[config.mk]
export PLATFORM = asap7
export DESIGN_NAME = id_ex_latch
export DESIGN_NICKNAME = d
export VERILOG_FILES = /design/src/rtl/id_ex_latch.sv
export SDC_FILE = /design/constraint.sdc
export NUM_CORES = 1
export LEC_CHECK = 0
export ABC_AREA = 1
export BUFFER_PORTS_ARGS = -buffer_cell BUFx2_ASAP7_75t_R
export CORE_AREA = 1 1 22 22.2
export CORNER = BC
export DETAILED_ROUTE_END_ITERATION = 16
export DIE_AREA = 0 0 23 23.2
export SLEW_MARGIN = 20
export SYNTH_ARGS = -nofsm -noshare
export SYNTH_HDL_FRONTEND = slang
export SYNTH_SLANG_ARGS = --single-unit
[constraint.sdc]
# times in ps, capacitances in fF
create_clock -name CLK -period 436 [get_ports CLK]
set_clock_uncertainty 10 [all_clocks]
set_input_delay 0 -clock CLK [delete_from_list [all_inputs] [get_ports CLK]]
set_output_delay 0 -clock CLK [all_outputs]
set_load 2 [all_outputs]
[src/rtl/id_ex_latch.sv]
// -----------------------------------------------------------------------------
// id_ex_latch -- ID/EX pipeline register with load-use hazard detection.
//
// Purpose:
//   Captures the decoded instruction fields from the ID stage into the EX
//   stage. On each rising CLK edge exactly one action is taken, in priority
//   order: flush (squash to a bubble), halt-hold (a registered, valid halt
//   freezes the stage), hold (en low), load-use bubble, or a normal load.
//
// Ports:
//   CLK, RST           clock (rising edge); asynchronous active-high reset
//   en                 pipeline advance
//   flush              squash the ID instruction (taken branch/jump)
//   id_*               decoded fields: rsel1/rsel2/wsel[5], rdat1/rdat2/
//                      imm/npc[32], wen/dren/dwen/memtoreg/halt[1], aluop[4]
//   ex_*               registered copies of every id_* field
//   ex_valid           EX holds a real instruction (0 = bubble)
//   stall              hold PC and IF/ID this cycle (load-use hazard)
//   bubble_cnt         saturating count of load-use bubbles inserted
//
// Configuration:
//   ID_EX_LOAD_USE_STALL_EN  when defined, load-use detection, bubble
//                            insertion and bubble_cnt are built; otherwise
//                            stall and bubble_cnt are tied to 0.
// -----------------------------------------------------------------------------
module id_ex_latch (
  input  logic        CLK,
  input  logic        RST,
  input  logic        en,
  input  logic        flush,
  input  logic [4:0]  id_rsel1,
  input  logic [4:0]  id_rsel2,
  input  logic [4:0]  id_wsel,
  input  logic [31:0] id_rdat1,
  input  logic [31:0] id_rdat2,
  input  logic [31:0] id_imm,
  input  logic [31:0] id_npc,
  input  logic        id_wen,
  input  logic        id_dren,
  input  logic        id_dwen,
  input  logic        id_memtoreg,
  input  logic        id_halt,
  input  logic [3:0]  id_aluop,
  output logic [4:0]  ex_rsel1,
  output logic [4:0]  ex_rsel2,
  output logic [4:0]  ex_wsel,
  output logic [31:0] ex_rdat1,
  output logic [31:0] ex_rdat2,
  output logic [31:0] ex_imm,
  output logic [31:0] ex_npc,
  output logic        ex_wen,
  output logic        ex_dren,
  output logic        ex_dwen,
  output logic        ex_memtoreg,
  output logic        ex_halt,
  output logic [3:0]  ex_aluop,
  output logic        ex_valid,
  output logic        stall,
  output logic [15:0] bubble_cnt
);

  typedef struct packed {
    logic [4:0]  rsel1;
    logic [4:0]  rsel2;
    logic [4:0]  wsel;
    logic [31:0] rdat1;
    logic [31:0] rdat2;
    logic [31:0] imm;
    logic [31:0] npc;
    logic        wen;
    logic        dren;
    logic        dwen;
    logic        memtoreg;
    logic        halt;
    logic [3:0]  aluop;
  } ex_fields_t;

  ex_fields_t id_fields;
  ex_fields_t ex_d, ex_q;
  logic       valid_d, valid_q;
  logic       halt_hold;

  assign id_fields = '{rsel1: id_rsel1, rsel2: id_rsel2, wsel: id_wsel,
                       rdat1: id_rdat1, rdat2: id_rdat2, imm: id_imm,
                       npc: id_npc, wen: id_wen, dren: id_dren,
                       dwen: id_dwen, memtoreg: id_memtoreg, halt: id_halt,
                       aluop: id_aluop};

  // A valid halt sitting in EX freezes the stage. Deriving this from the
  // registered fields means a flush (which loads a bubble) or a reset
  // releases it without a separate flop.
  assign halt_hold = valid_q & ex_q.halt;

`ifdef ID_EX_LOAD_USE_STALL_EN
  logic        load_use;
  logic [15:0] bubble_cnt_d, bubble_cnt_q;

  // A load in EX writing a register the ID instruction reads. Register 0
  // never carries a real dependency.
  assign load_use = valid_q & ex_q.dren & (ex_q.wsel != 5'd0) &
                    ((ex_q.wsel == id_rsel1) | (ex_q.wsel == id_rsel2));

  // Flush and halt-hold outrank the bubble, so the stall is suppressed
  // whenever either of them will decide this edge.
  assign stall = load_use & ~flush & ~halt_hold;

  always_comb begin
    bubble_cnt_d = bubble_cnt_q;
    if (en && stall && (bubble_cnt_q != 16'hFFFF))
      bubble_cnt_d = bubble_cnt_q + 16'd1;
  end

  always_ff @(posedge CLK or posedge RST) begin
    if (RST)
      bubble_cnt_q <= 16'd0;
    else
      bubble_cnt_q <= bubble_cnt_d;
  end

  assign bubble_cnt = bubble_cnt_q;
`else
  assign stall      = 1'b0;
  assign bubble_cnt = 16'd0;
`endif

  always_comb begin
    ex_d    = ex_q;
    valid_d = valid_q;
    if (flush) begin
      ex_d    = '0;
      valid_d = 1'b0;
    end else if (halt_hold || !en) begin
      // hold everything
    end else if (stall) begin
      ex_d    = '0;
      valid_d = 1'b0;
    end else begin
      ex_d    = id_fields;
      valid_d = 1'b1;
    end
  end

  always_ff @(posedge CLK or posedge RST) begin
    if (RST) begin
      ex_q    <= '0;
      valid_q <= 1'b0;
    end else begin
      ex_q    <= ex_d;
      valid_q <= valid_d;
    end
  end

  assign ex_rsel1    = ex_q.rsel1;
  assign ex_rsel2    = ex_q.rsel2;
  assign ex_wsel     = ex_q.wsel;
  assign ex_rdat1    = ex_q.rdat1;
  assign ex_rdat2    = ex_q.rdat2;
  assign ex_imm      = ex_q.imm;
  assign ex_npc      = ex_q.npc;
  assign ex_wen      = ex_q.wen;
  assign ex_dren     = ex_q.dren;
  assign ex_dwen     = ex_q.dwen;
  assign ex_memtoreg = ex_q.memtoreg;
  assign ex_halt     = ex_q.halt;
  assign ex_aluop    = ex_q.aluop;
  assign ex_valid    = valid_q;

endmodule

; Word-level counts from Yosys, hierarchy flattened
; Index checks and enable logic that the tools add are counted.
[word_totals]
output_inout_bits = 170
inputBits = 156
elab_cells = 22
regBits = 153
[classes]
n_bitwise = 1
n_reduce_logical = 2
mux = 4
n_eq_ne = 1
[ops]
columns = op, n
row1 = 152-bit two-way mux, 2
row2 = 1-bit two-way mux, 2
row3 = "2-bit inequality test, second input constant", 1
row4 = 1-bit bitwise AND, 1
row5 = 1-bit zero test, 1
row6 = 1-bit logical OR, 1

; Logic depth before layout (Yosys ltp)
; Gate-level depths: netlist of run 1.
[depth]
word_depth = 4
mapped_depth = 7
mapped_depth_nobuf = 4

; Least setup slack after synthesis of run 1
; Ideal clock, no wire load.
[synth_path]
kind = flip-flop to flip-flop
from = register ex_q, in the netlist ex_halt
to = register ex_q, in the netlist ex_aluop[0]
path_stages_with_launch = 7
synth_period_minus_slack_ps = 167.9
slack_ps = 268.1
t_required_ps = 410.6
t_arrival_ps = 142.5
setup_ps = 15.4
path_buffers = 3
path_cell_list = DFFASRHQNx1 OAI21x1 BUFx3 BUFx6f BUFx2 NAND2x1 AOI21x1
[synth_between]
elab_chain_len = 3
[synth_rtl]
columns = element, line_no
row1 = "start, declared", 79  ; ex_fields_t ex_d, ex_q;
row2 = "start signal, assigned", 145  ; ex_q <= '0;
row3 = "start signal, assigned", 148  ; ex_q <= ex_d;
row4 = 1-bit bitwise AND, 92  ; assign halt_hold = valid_q & ex_q.halt;
row5 = 1-bit logical OR, 132  ; end else if (halt_hold || !en) begin
row6 = 2-bit inequality test (no source line), --
; No other way between the ends.
; A chain may end at the register's enable or synchronous reset.

; Final worst setup path of run 1
[layout_path]
from = register ex_q, in the netlist ex_halt
to = register ex_q, in the netlist ex_npc[18]
; The elaborated chain is that of the path after synthesis.

==> out/metrics.cfg, run 1 <==
[worst_setup_path]
cp_cell_sequence = OAI21x1 > BUFx6f > NAND2x1 > AOI21x1 > BUFx2
regToRegEndpoint = ex_npc[18]
cp_data_arrival_time_ps = 434
r2r_setup_slack_ps = 50
cp.required_ps = 484
critPathLaunch = ex_halt
rr_worst_depth = 5
critPathKind = reg2reg
path_max_fanout = 93
r2r_start = ex_halt
start_kind = flop
endpoint = ex_npc[18]
crit_path_top_delay_cell = NAND2x1
worst_setup_path_end_kind = flop
critPathMaxStageDelay_ps = 68

[route]
drt_iter0_markers = 218
m2Wirelength_mm = 1.35
m4WireLength_um = 442
ant_nets = 0
drt_wl_total_mm = 3.65
m3WireLength_mm = 1.71
via_count = 12300
firstDrtPassIters = 3
viasPerCell = 5.57
drc = 0
top_layer_used = M5
wl_per_cell_um = 1.66

[yosys]
ys_types = 18
yosys-top-cells-area = DFFASRHQNx1 44%, NAND2x1 14%, NAND3x1 9.4%
yosys_register_bits = 153
yosysSeqAreaShare = 0.443
yosysWarnings = 1
synth_area_leader_cell = DFFASRHQNx1
syn_inst = 933
syn_area_per_cell_um2 = 0.140
syn-cell-area_um2 = 131
synth_top_cell_area_share = 0.443

[placement]
hpwl_mm = 2.25
port_buffers = 308
routabilityCongestion = 0.532

[sta]
slew_headroom = -0.800
min_period_ps = 386
period_share = 0.886
rsz0062_at_grt = no
setup_viol = 0
fmax_mhz = 2590
finalHoldWorstSlack_ps = -51.3
final-hold-violation-count = 164
final.setup.tns_ps = 0
tightest_slew_ps = 576
drv_slew = 112

[layout]
drive_gt1_frac = 0.553
finalNetCount = 2192
antenna_cells = 0
final_cell_mix = 988 x BUFx2, 206 x NAND2x1, 153 x INVx1, 153 x DFFASRHQNx1, 153 x TIEHIx1
post-route-util = 0.485
final_common_cell = BUFx2
area_delta_synth_final_pct = 63.4

[power]
power.density_nw_per_um2 = 6500
peakVddDrop_mv = 2.65
p_leak_nw = 114

[clocking]
cts_resized = 0
cts_hold_buf = 310
cts_buffer_depth = 2
clockRootBuffer = BUFx4
cts.clk_slew.worst_paths_ps = 13
numCtsBuffers = 17
clk_latency_ps = 64
clock_sinks = 153
cts_setup_buffers = 0
htreeDepth = 4
cts_tree = done

[floorplan]
initial_core_util = 0.297
row_count = 78
io_pins = 326
core_um2 = 441
die_x_um = 23
die_area_um2 = 534
die_h_um = 23.2

[global_routing]
grt_pass1_wl_mm = 5.35
grt_max_degree = 94
grt_pass1_vias = 10400
grt.total_usage = 0.0786
grt_overflow = 0

[outcome]
violations = hold timing, slew limit
run_status = finished with violations

[worst_hold_path]
hold_class = in2reg

[job]
max_cap_violations = 0

## metal layers
layer | up-vias | global-route usage
M6 | 0 | 0
M5 | 0 | 0.0238
M3 | 777 | 0.147
M1 | 4833 | -
M4 | 149 | 0.0384
M7 | - | 0
M2 | 6502 | 0.179
## sequential cells by signal (all words and copies together), names as in the netlist, 4 cells and up
| register | count |
|---|---|
| ex_npc | 32 |
| ex_rdat2 | 32 |
| ex_rsel1 | 5 |
| ex_rdat1 | 32 |
| ex_imm | 32 |
| ex_rsel2 | 5 |
| ex_wsel | 5 |
| ex_aluop | 4 |
## critical path, delay by kind of cell, from the launching register on
kind	cells	cell delay, ps
flops	1	52
buf+inv	2	43
simple gates	1	68
compound gates	2	28
## cells by family after synthesis
family                 count (synthesis)  share of synthesized area
and+or+nand+nor                      380                      0.306
buffers and inverters                242                      0.112
AOI/OAI and AO/OA                    156                      0.139
DFF                                  153                      0.443
other                                  2                   0.000668
## through the flow
step / total power, mW / area, um^2 / cells / hold slack [ps] / worst slack [ps]
after global placement: 0.745 / 160 / 1495 / 7.18 / 222
after floorplan: 0.659 / 138 / 1101 / -7.75 / 139
after CTS: 1.32 / 187 / 1835 / -59.1 / 202
final: 1.39 / 214 / 2203 / -51.3 / 49.6
after global routing: 1.44 / 214 / 2203 / -56.2 / 180
after detailed placement: 0.746 / 160 / 1495 / 7.48 / 221
## cells in the mapped netlist
master,number
BUFx5,1
OA21x2,1
BUFx6f,8
BUFx3,23
AND2x2,77
BUFx4,1
NAND2x1,206
BUFx12f,3
DFFASRHQNx1,153
INVx1,154
BUFx2,49
INVx2,3
NAND2x2,20
OAI21x1,78
AOI21x1,77
NAND3x1,77
TIEHIx1,1
TIELOx1,1
## worst min-delay path by stage
stage | depth (start not counted) | startpoint | slack, ps | end
after detailed placement | 3 | id_npc[5] | 7 | ex_npc[5]
after global placement | 3 | id_npc[17] | 7 | ex_npc[17]
after global routing | 4 | id_rsel2[0] | -56 | ex_rsel2[0]
after CTS | 2 | en | -59 | ex_valid
after floorplan | 2 | id_imm[0] | -8 | ex_imm[0]
final | 4 | id_rsel2[0] | -51 | ex_rsel2[0]
## power by group
group / switching [mW] / internal (mW) / leakage (nW)
logic: 0.243 / 0.231 / 93.3
clock network: 0.210 / 0.294 / 4.56
registers: 0.0112 / 0.401 / 16.5
total: 0.464 / 0.926 / 114
## cell type report
type                       count  area, um^2
multi-input combinational    536        58.2
fill                        2122         227
tap                          156        4.55
clock inverter                 5       0.423
tie                          170        7.44
clock buffer                  25        4.58
timing repair buffer        1001        73.8
sequential                   153        58.0
inverter                     157        6.97
No activity file was read; power rests on OpenSTA's default activity.
==> run 2, diff against run 1 <==
Settings changed: CORE_AREA 1 1 22 22.2 to 1 1 19.2 19.4, CTS_CLUSTER_SIZE from default to 28, DIE_AREA 0 0 23 23.2 to 0 0 20.2 20.4, HOLD_SLACK_MARGIN from default to 10.0, PLACE_DENSITY from default to 0.66.
==> out/metrics.cfg, run 2 (same netlist as run 1, synthesis figures left out) <==
[layout]
multi_input_area_um2 = 58.2  ; unchanged
final_cell_mix = 978 x BUFx2, 206 x NAND2x1, 153 x INVx1, 153 x DFFASRHQNx1, 153 x TIEHIx1
fin_area_um2 = 213  ; -0.33%
regArea_um2 = 58.0  ; unchanged
area_delta_synth_final_pct = 62.8
finalNetCount = 2190  ; -0.091%
antenna_cells = 0  ; unchanged
final_common_cell = BUFx2
drive_gt1_frac = 0.552  ; -0.00109
fillCellCount = 1539  ; -27%

[clocking]
cts_buffer_depth = 2  ; unchanged
clockRootBuffer = BUFx4
clk_latency_ps = 61  ; -3 ps
htreeDepth = 4  ; unchanged
cts_tree = done
clock_sinks = 153  ; unchanged
cts.clk_slew.worst_paths_ps = 12  ; about the same
numCtsBuffers = 17  ; unchanged

[outcome]
violations = hold timing, slew limit
run_status = finished with violations

[route]
firstDrtPassIters = 4  ; +1
wl_per_cell_um = 1.75  ; +5.5%
drt_iter0_markers = 265  ; +22%
drc = 0  ; unchanged
drt_wl_total_mm = 3.80  ; +4.2%
viasPerCell = 5.79  ; +4.1%
ant_nets = 0  ; unchanged
via_count = 12600  ; +2.8%

[job]
max_cap_violations = 0  ; unchanged

[sta]
rsz0062_at_grt = no
finalHoldWorstSlack_ps = -50.8  ; +0.517 ps
final-hold-violation-count = 89  ; -46%
tightest_slew_ps = 362  ; -214 ps
period_share = 0.759  ; -0.127
slew_headroom = -0.132  ; +0.668
setup_viol = 0  ; unchanged
min_period_ps = 331  ; -55.4 ps
fmax_mhz = 3020  ; +17%
drv_slew = 30  ; -73%
final.setup.tns_ps = 0  ; unchanged

[placement]
hpwl_mm = 2.18  ; -3.3%
place_area_um2 = 159  ; about the same
routabilityCongestion = 0.558  ; +4.8%
port_buffers = 308  ; unchanged

[power]
p_int_mw = 0.876  ; -5.4%
p_comb_frac = 0.355  ; +0.014
p_seq_frac = 0.306  ; +0.009
peakVddDrop_mv = 2.79  ; +5.0%
clkPwrFrac = 0.338  ; -0.024
power.density_nw_per_um2 = 6310  ; -2.9%
power_switching_mw = 0.469  ; +1.1%
p_leak_nw = 114  ; about the same
swShare = 0.349  ; +0.0148

[worst_setup_path]
cp_cell_sequence = OAI21x1 > BUFx24 > NAND2x1 > AOI21x1 > BUFx2
path_buf_inv = 2  ; unchanged
critPathMaxStageDelay_ps = 53  ; -15 ps
critPathKind = reg2reg
cp.required_ps = 483  ; about the same
start_kind = flop
cp_data_arrival_time_ps = 378  ; -56 ps
worst_setup_path_end_kind = flop
crit_family = buffers and inverters
crit_path_top_delay_cell = OAI21x1
path_max_fanout = 73  ; -22%
critPathLaunch = ex_halt
r2r_setup_slack_ps = 105  ; +55 ps
r2r_start = ex_halt

[floorplan]
die_area_um2 = 412  ; -23%
core_um2 = 328  ; -26%
initial_core_util = 0.399  ; +0.102
row_count = 67  ; -14%
io_pins = 326  ; unchanged
die_h_um = 20.4  ; -12%
die_x_um = 20.2  ; -12%

[worst_hold_path]
min-delay-start = id_rdat2[29]
hold_class = in2reg

[global_routing]
grt_max_degree = 88  ; -6.4%
grt_pass1_wl_mm = 5.34  ; -0.19%
grt.total_usage = 0.0996  ; +0.0210
grt_overflow = 0  ; unchanged
grt_pass1_vias = 10600  ; +1.9%

run 2: layout make-up:
type,instances,share of cell area
Inverter,157,0.0327
Sequential cell,153,0.272
Clock buffer,19,0.0172
Tie cell,170,0.0349
Tap cell,134,0.0183
Timing Repair Buffer,999,0.349
Multi-Input combinational cell,536,0.273
Clock inverter,8,0.00294
run 2: stage by stage:
stage / cells / setup slack (ps) / util / total power, mW / hold slack, ps
after floorplan: 1101 / 139 / - / 0.659 / -7.75
after global placement: 1477 / 206 / 0.486 / 0.745 / 7.12
after detailed placement: 1477 / 200 / 0.486 / 0.745 / 7.46
after CTS: 1809 / 176 / 0.567 / 1.26 / -56.0
after global routing: 2176 / 128 / 0.650 / 1.39 / -52.8
final: 2176 / 105 / 0.650 / 1.35 / -50.8
run 2: worst paths after layout:
| check | end | cells after the start |
|---|---|---|
| max reg2reg | ex_npc[2] | 5 |
| min in group asynchronous | ex_imm[21] | 9 |
| max in group asynchronous | ex_npc[0] | 11 |
| min | ex_rdat2[29] | 4 |
| max | ex_npc[2] | 5 |
| min reg2reg | ex_rsel2[0] | 3 |
run 2: tightest hold or removal path, stage by stage:
cell and delay (ps):
BUFx2 11, AND2x2 13, OAI21x1 5, NAND2x1 5
run 2: routing by layer:
metal  global-route usage  wire [um]  vias to the layer above
M7                      0          0                        -
M6                      0          0                        0
M5                 0.0252        139                        0
M4                 0.0452        501                      167
M3                  0.194       1890                      961
M2                  0.225       1270                     6648
M1                      -          -                     4826
run 2: timing repair:
item                      in CTS  in global routing
hold endpoints to repair     237                273
setup buffers                  0                  0
hold buffers                 305                365
resized for setup              0                  0
run 2: power groups by stage:
stage | combinational, mW | sequential (mW) | clock, mW
finish | 0.478 | 0.412 | 0.455
global route | 0.498 | 0.413 | 0.475
CTS | 0.388 | 0.412 | 0.461
detailed placement | 0.326 | 0.420 | 0
global placement | 0.325 | 0.420 | 0
floorplan | 0.238 | 0.421 | 0
==> run 3, diff against run 2 <==
Clock period 436 ps to 310 ps, I/O delays scaled along.
==> out/metrics.cfg, run 3 (same netlist as run 1, synthesis figures left out) <==
[clocking]
cts.clk_slew.worst_paths_ps = 11  ; about the same
clock_sinks = 153  ; unchanged
numCtsBuffers = 17  ; unchanged
cts_buffer_depth = 2  ; unchanged
cts_tree = done
clk_latency_ps = 61  ; about the same
cts_hold_buf = 305  ; unchanged
htreeDepth = 4  ; unchanged
clockRootBuffer = BUFx4
cts_setup_buffers = 0  ; unchanged
cts_resized = 0  ; unchanged

[worst_setup_path]
critPathKind = reg2reg
worst_setup_path_end_kind = flop
path_max_fanout = 16  ; -78%
cp.required_ps = 347  ; -136 ps
critPathMaxStageDelay_ps = 51  ; -2 ps
crit_family = buffers and inverters
cp_cell_sequence = INVx2 > AOI21x1 > BUFx3 > NAND2x1 > BUFx2 > AOI21x1 > BUFx2
start_kind = flop
crit_path_top_delay_cell = DFFASRHQNx1
cp_data_arrival_time_ps = 273  ; -106 ps
path_buf_inv = 4  ; +2

[power]
p_leak_nw = 115  ; +0.38%
peakVddDrop_mv = 4.87  ; +75%
power.density_nw_per_um2 = 9080  ; +44%
power.total_mw = 1.94  ; +44%

[placement]
hpwl_mm = 2.27  ; +4.3%
dp.cells = 1489  ; +0.81%
pre_cts_ws_ps = 103  ; -96.4 ps
place_area_um2 = 160  ; +0.40%
port_buffers = 308  ; unchanged
routabilityCongestion = 0.557  ; about the same

[sta]
fmax_mhz = 4250  ; +41%
setup_ws_ps = 74.7  ; -30.2 ps
setup_viol = 0  ; unchanged
tightest_slew_ps = 211  ; -152 ps
final-hold-violation-count = 85  ; -4.5%
min_period_ps = 235  ; -95.8 ps
slew_headroom = 0.341  ; +0.474
period_share = 0.759  ; about the same
final.setup.tns_ps = 0  ; unchanged
rsz0062_at_grt = no
drv_slew = 0  ; -100%
finalHoldWorstSlack_ps = -50.2  ; +0.666 ps

[route]
drt_iter0_markers = 243  ; -8.3%
via_count = 12500  ; -1.2%
wl_per_cell_um = 1.71  ; -2.2%
ant_nets = 0  ; unchanged
drc = 0  ; unchanged
viasPerCell = 5.68  ; -2.0%
drt_wl_total_mm = 3.75  ; -1.4%
firstDrtPassIters = 4  ; unchanged

[global_routing]
grt_overflow = 0  ; unchanged
grt.total_usage = 0.0992  ; -0.000464
grt_pass1_wl_mm = 5.28  ; -1.1%
grt_max_degree = 60  ; -32%
grt_pass1_vias = 10400  ; -1.9%

[floorplan]
die_area_um2 = 412  ; unchanged
initial_core_util = 0.399  ; unchanged
die_h_um = 20.4  ; unchanged
io_pins = 326  ; unchanged
die_x_um = 20.2  ; unchanged
core_um2 = 328  ; unchanged
row_count = 67  ; unchanged

[layout]
stdcell_count = 2193  ; +0.78%
antenna_cells = 0  ; unchanged
finalNetCount = 2204  ; +0.64%
post-route-util = 0.652  ; +0.00275
fin_area_um2 = 214  ; +0.42%
final_cell_mix = 984 x BUFx2, 206 x NAND2x1, 153 x INVx1, 153 x DFFASRHQNx1, 153 x TIEHIx1
area_delta_synth_final_pct = 63.5
final_common_cell = BUFx2
drive_gt1_frac = 0.556  ; +0.00370

[worst_hold_path]
hold_class = in2reg

[outcome]
run_status = finished with violations
violations = hold timing

[job]
max_cap_violations = 0  ; unchanged

## run 3: cell types whose count changed in the layout (fill, tap and decap cells not counted), sizes merged
cell  before   now
BUF     1018  1037
INV      165   163
## run 3: area by class of cell
cell class | count | area (um^2)
Clock buffer | 24 | 4.46
Inverter | 157 | 6.97
Multi-Input combinational cell | 536 | 58.2
Timing Repair Buffer | 1013 | 74.7
Sequential cell | 153 | 58.0
Tie cell | 170 | 7.44
Clock inverter | 6 | 0.452
Tap cell | 134 | 3.91
Fill cell | 1528 | 114
## run 3: final timing paths
check,from,endpoint,slack (ps),cells after the start
max in group asynchronous,RST,ex_rdat2[13],183,8
min,id_rdat1[27],ex_rdat1[27],-50,4
min in group asynchronous,RST,ex_imm[5],18,8
max,ex_valid,ex_npc[19],75,7
max reg2reg,ex_valid,ex_npc[19],75,7
min reg2reg,ex_rsel2[3],ex_rsel2[3],45,3
## run 3: per-layer routing
metal | up-vias | routed length, um | GRT usage
M5 | 0 | 135 | 0.0241
M6 | 0 | 0 | 0
M2 | 6507 | 1290 | 0.233
M3 | 933 | 1810 | 0.187
M1 | 4857 | - | -
M7 | - | 0 | 0
M4 | 154 | 508 | 0.0437
## run 3: where the power goes
part           internal, mW  switching (mW)
logic                 0.318           0.346
registers             0.564          0.0158
clock network         0.405           0.294
## run 3: worst reg2reg max path: stages (launching register included)
cell and delay [ps]:
DFFASRHQNx1 51, INVx2 11, AOI21x1 45, BUFx3 45, NAND2x1 17, BUFx2 16
AOI21x1 8, BUFx2 18
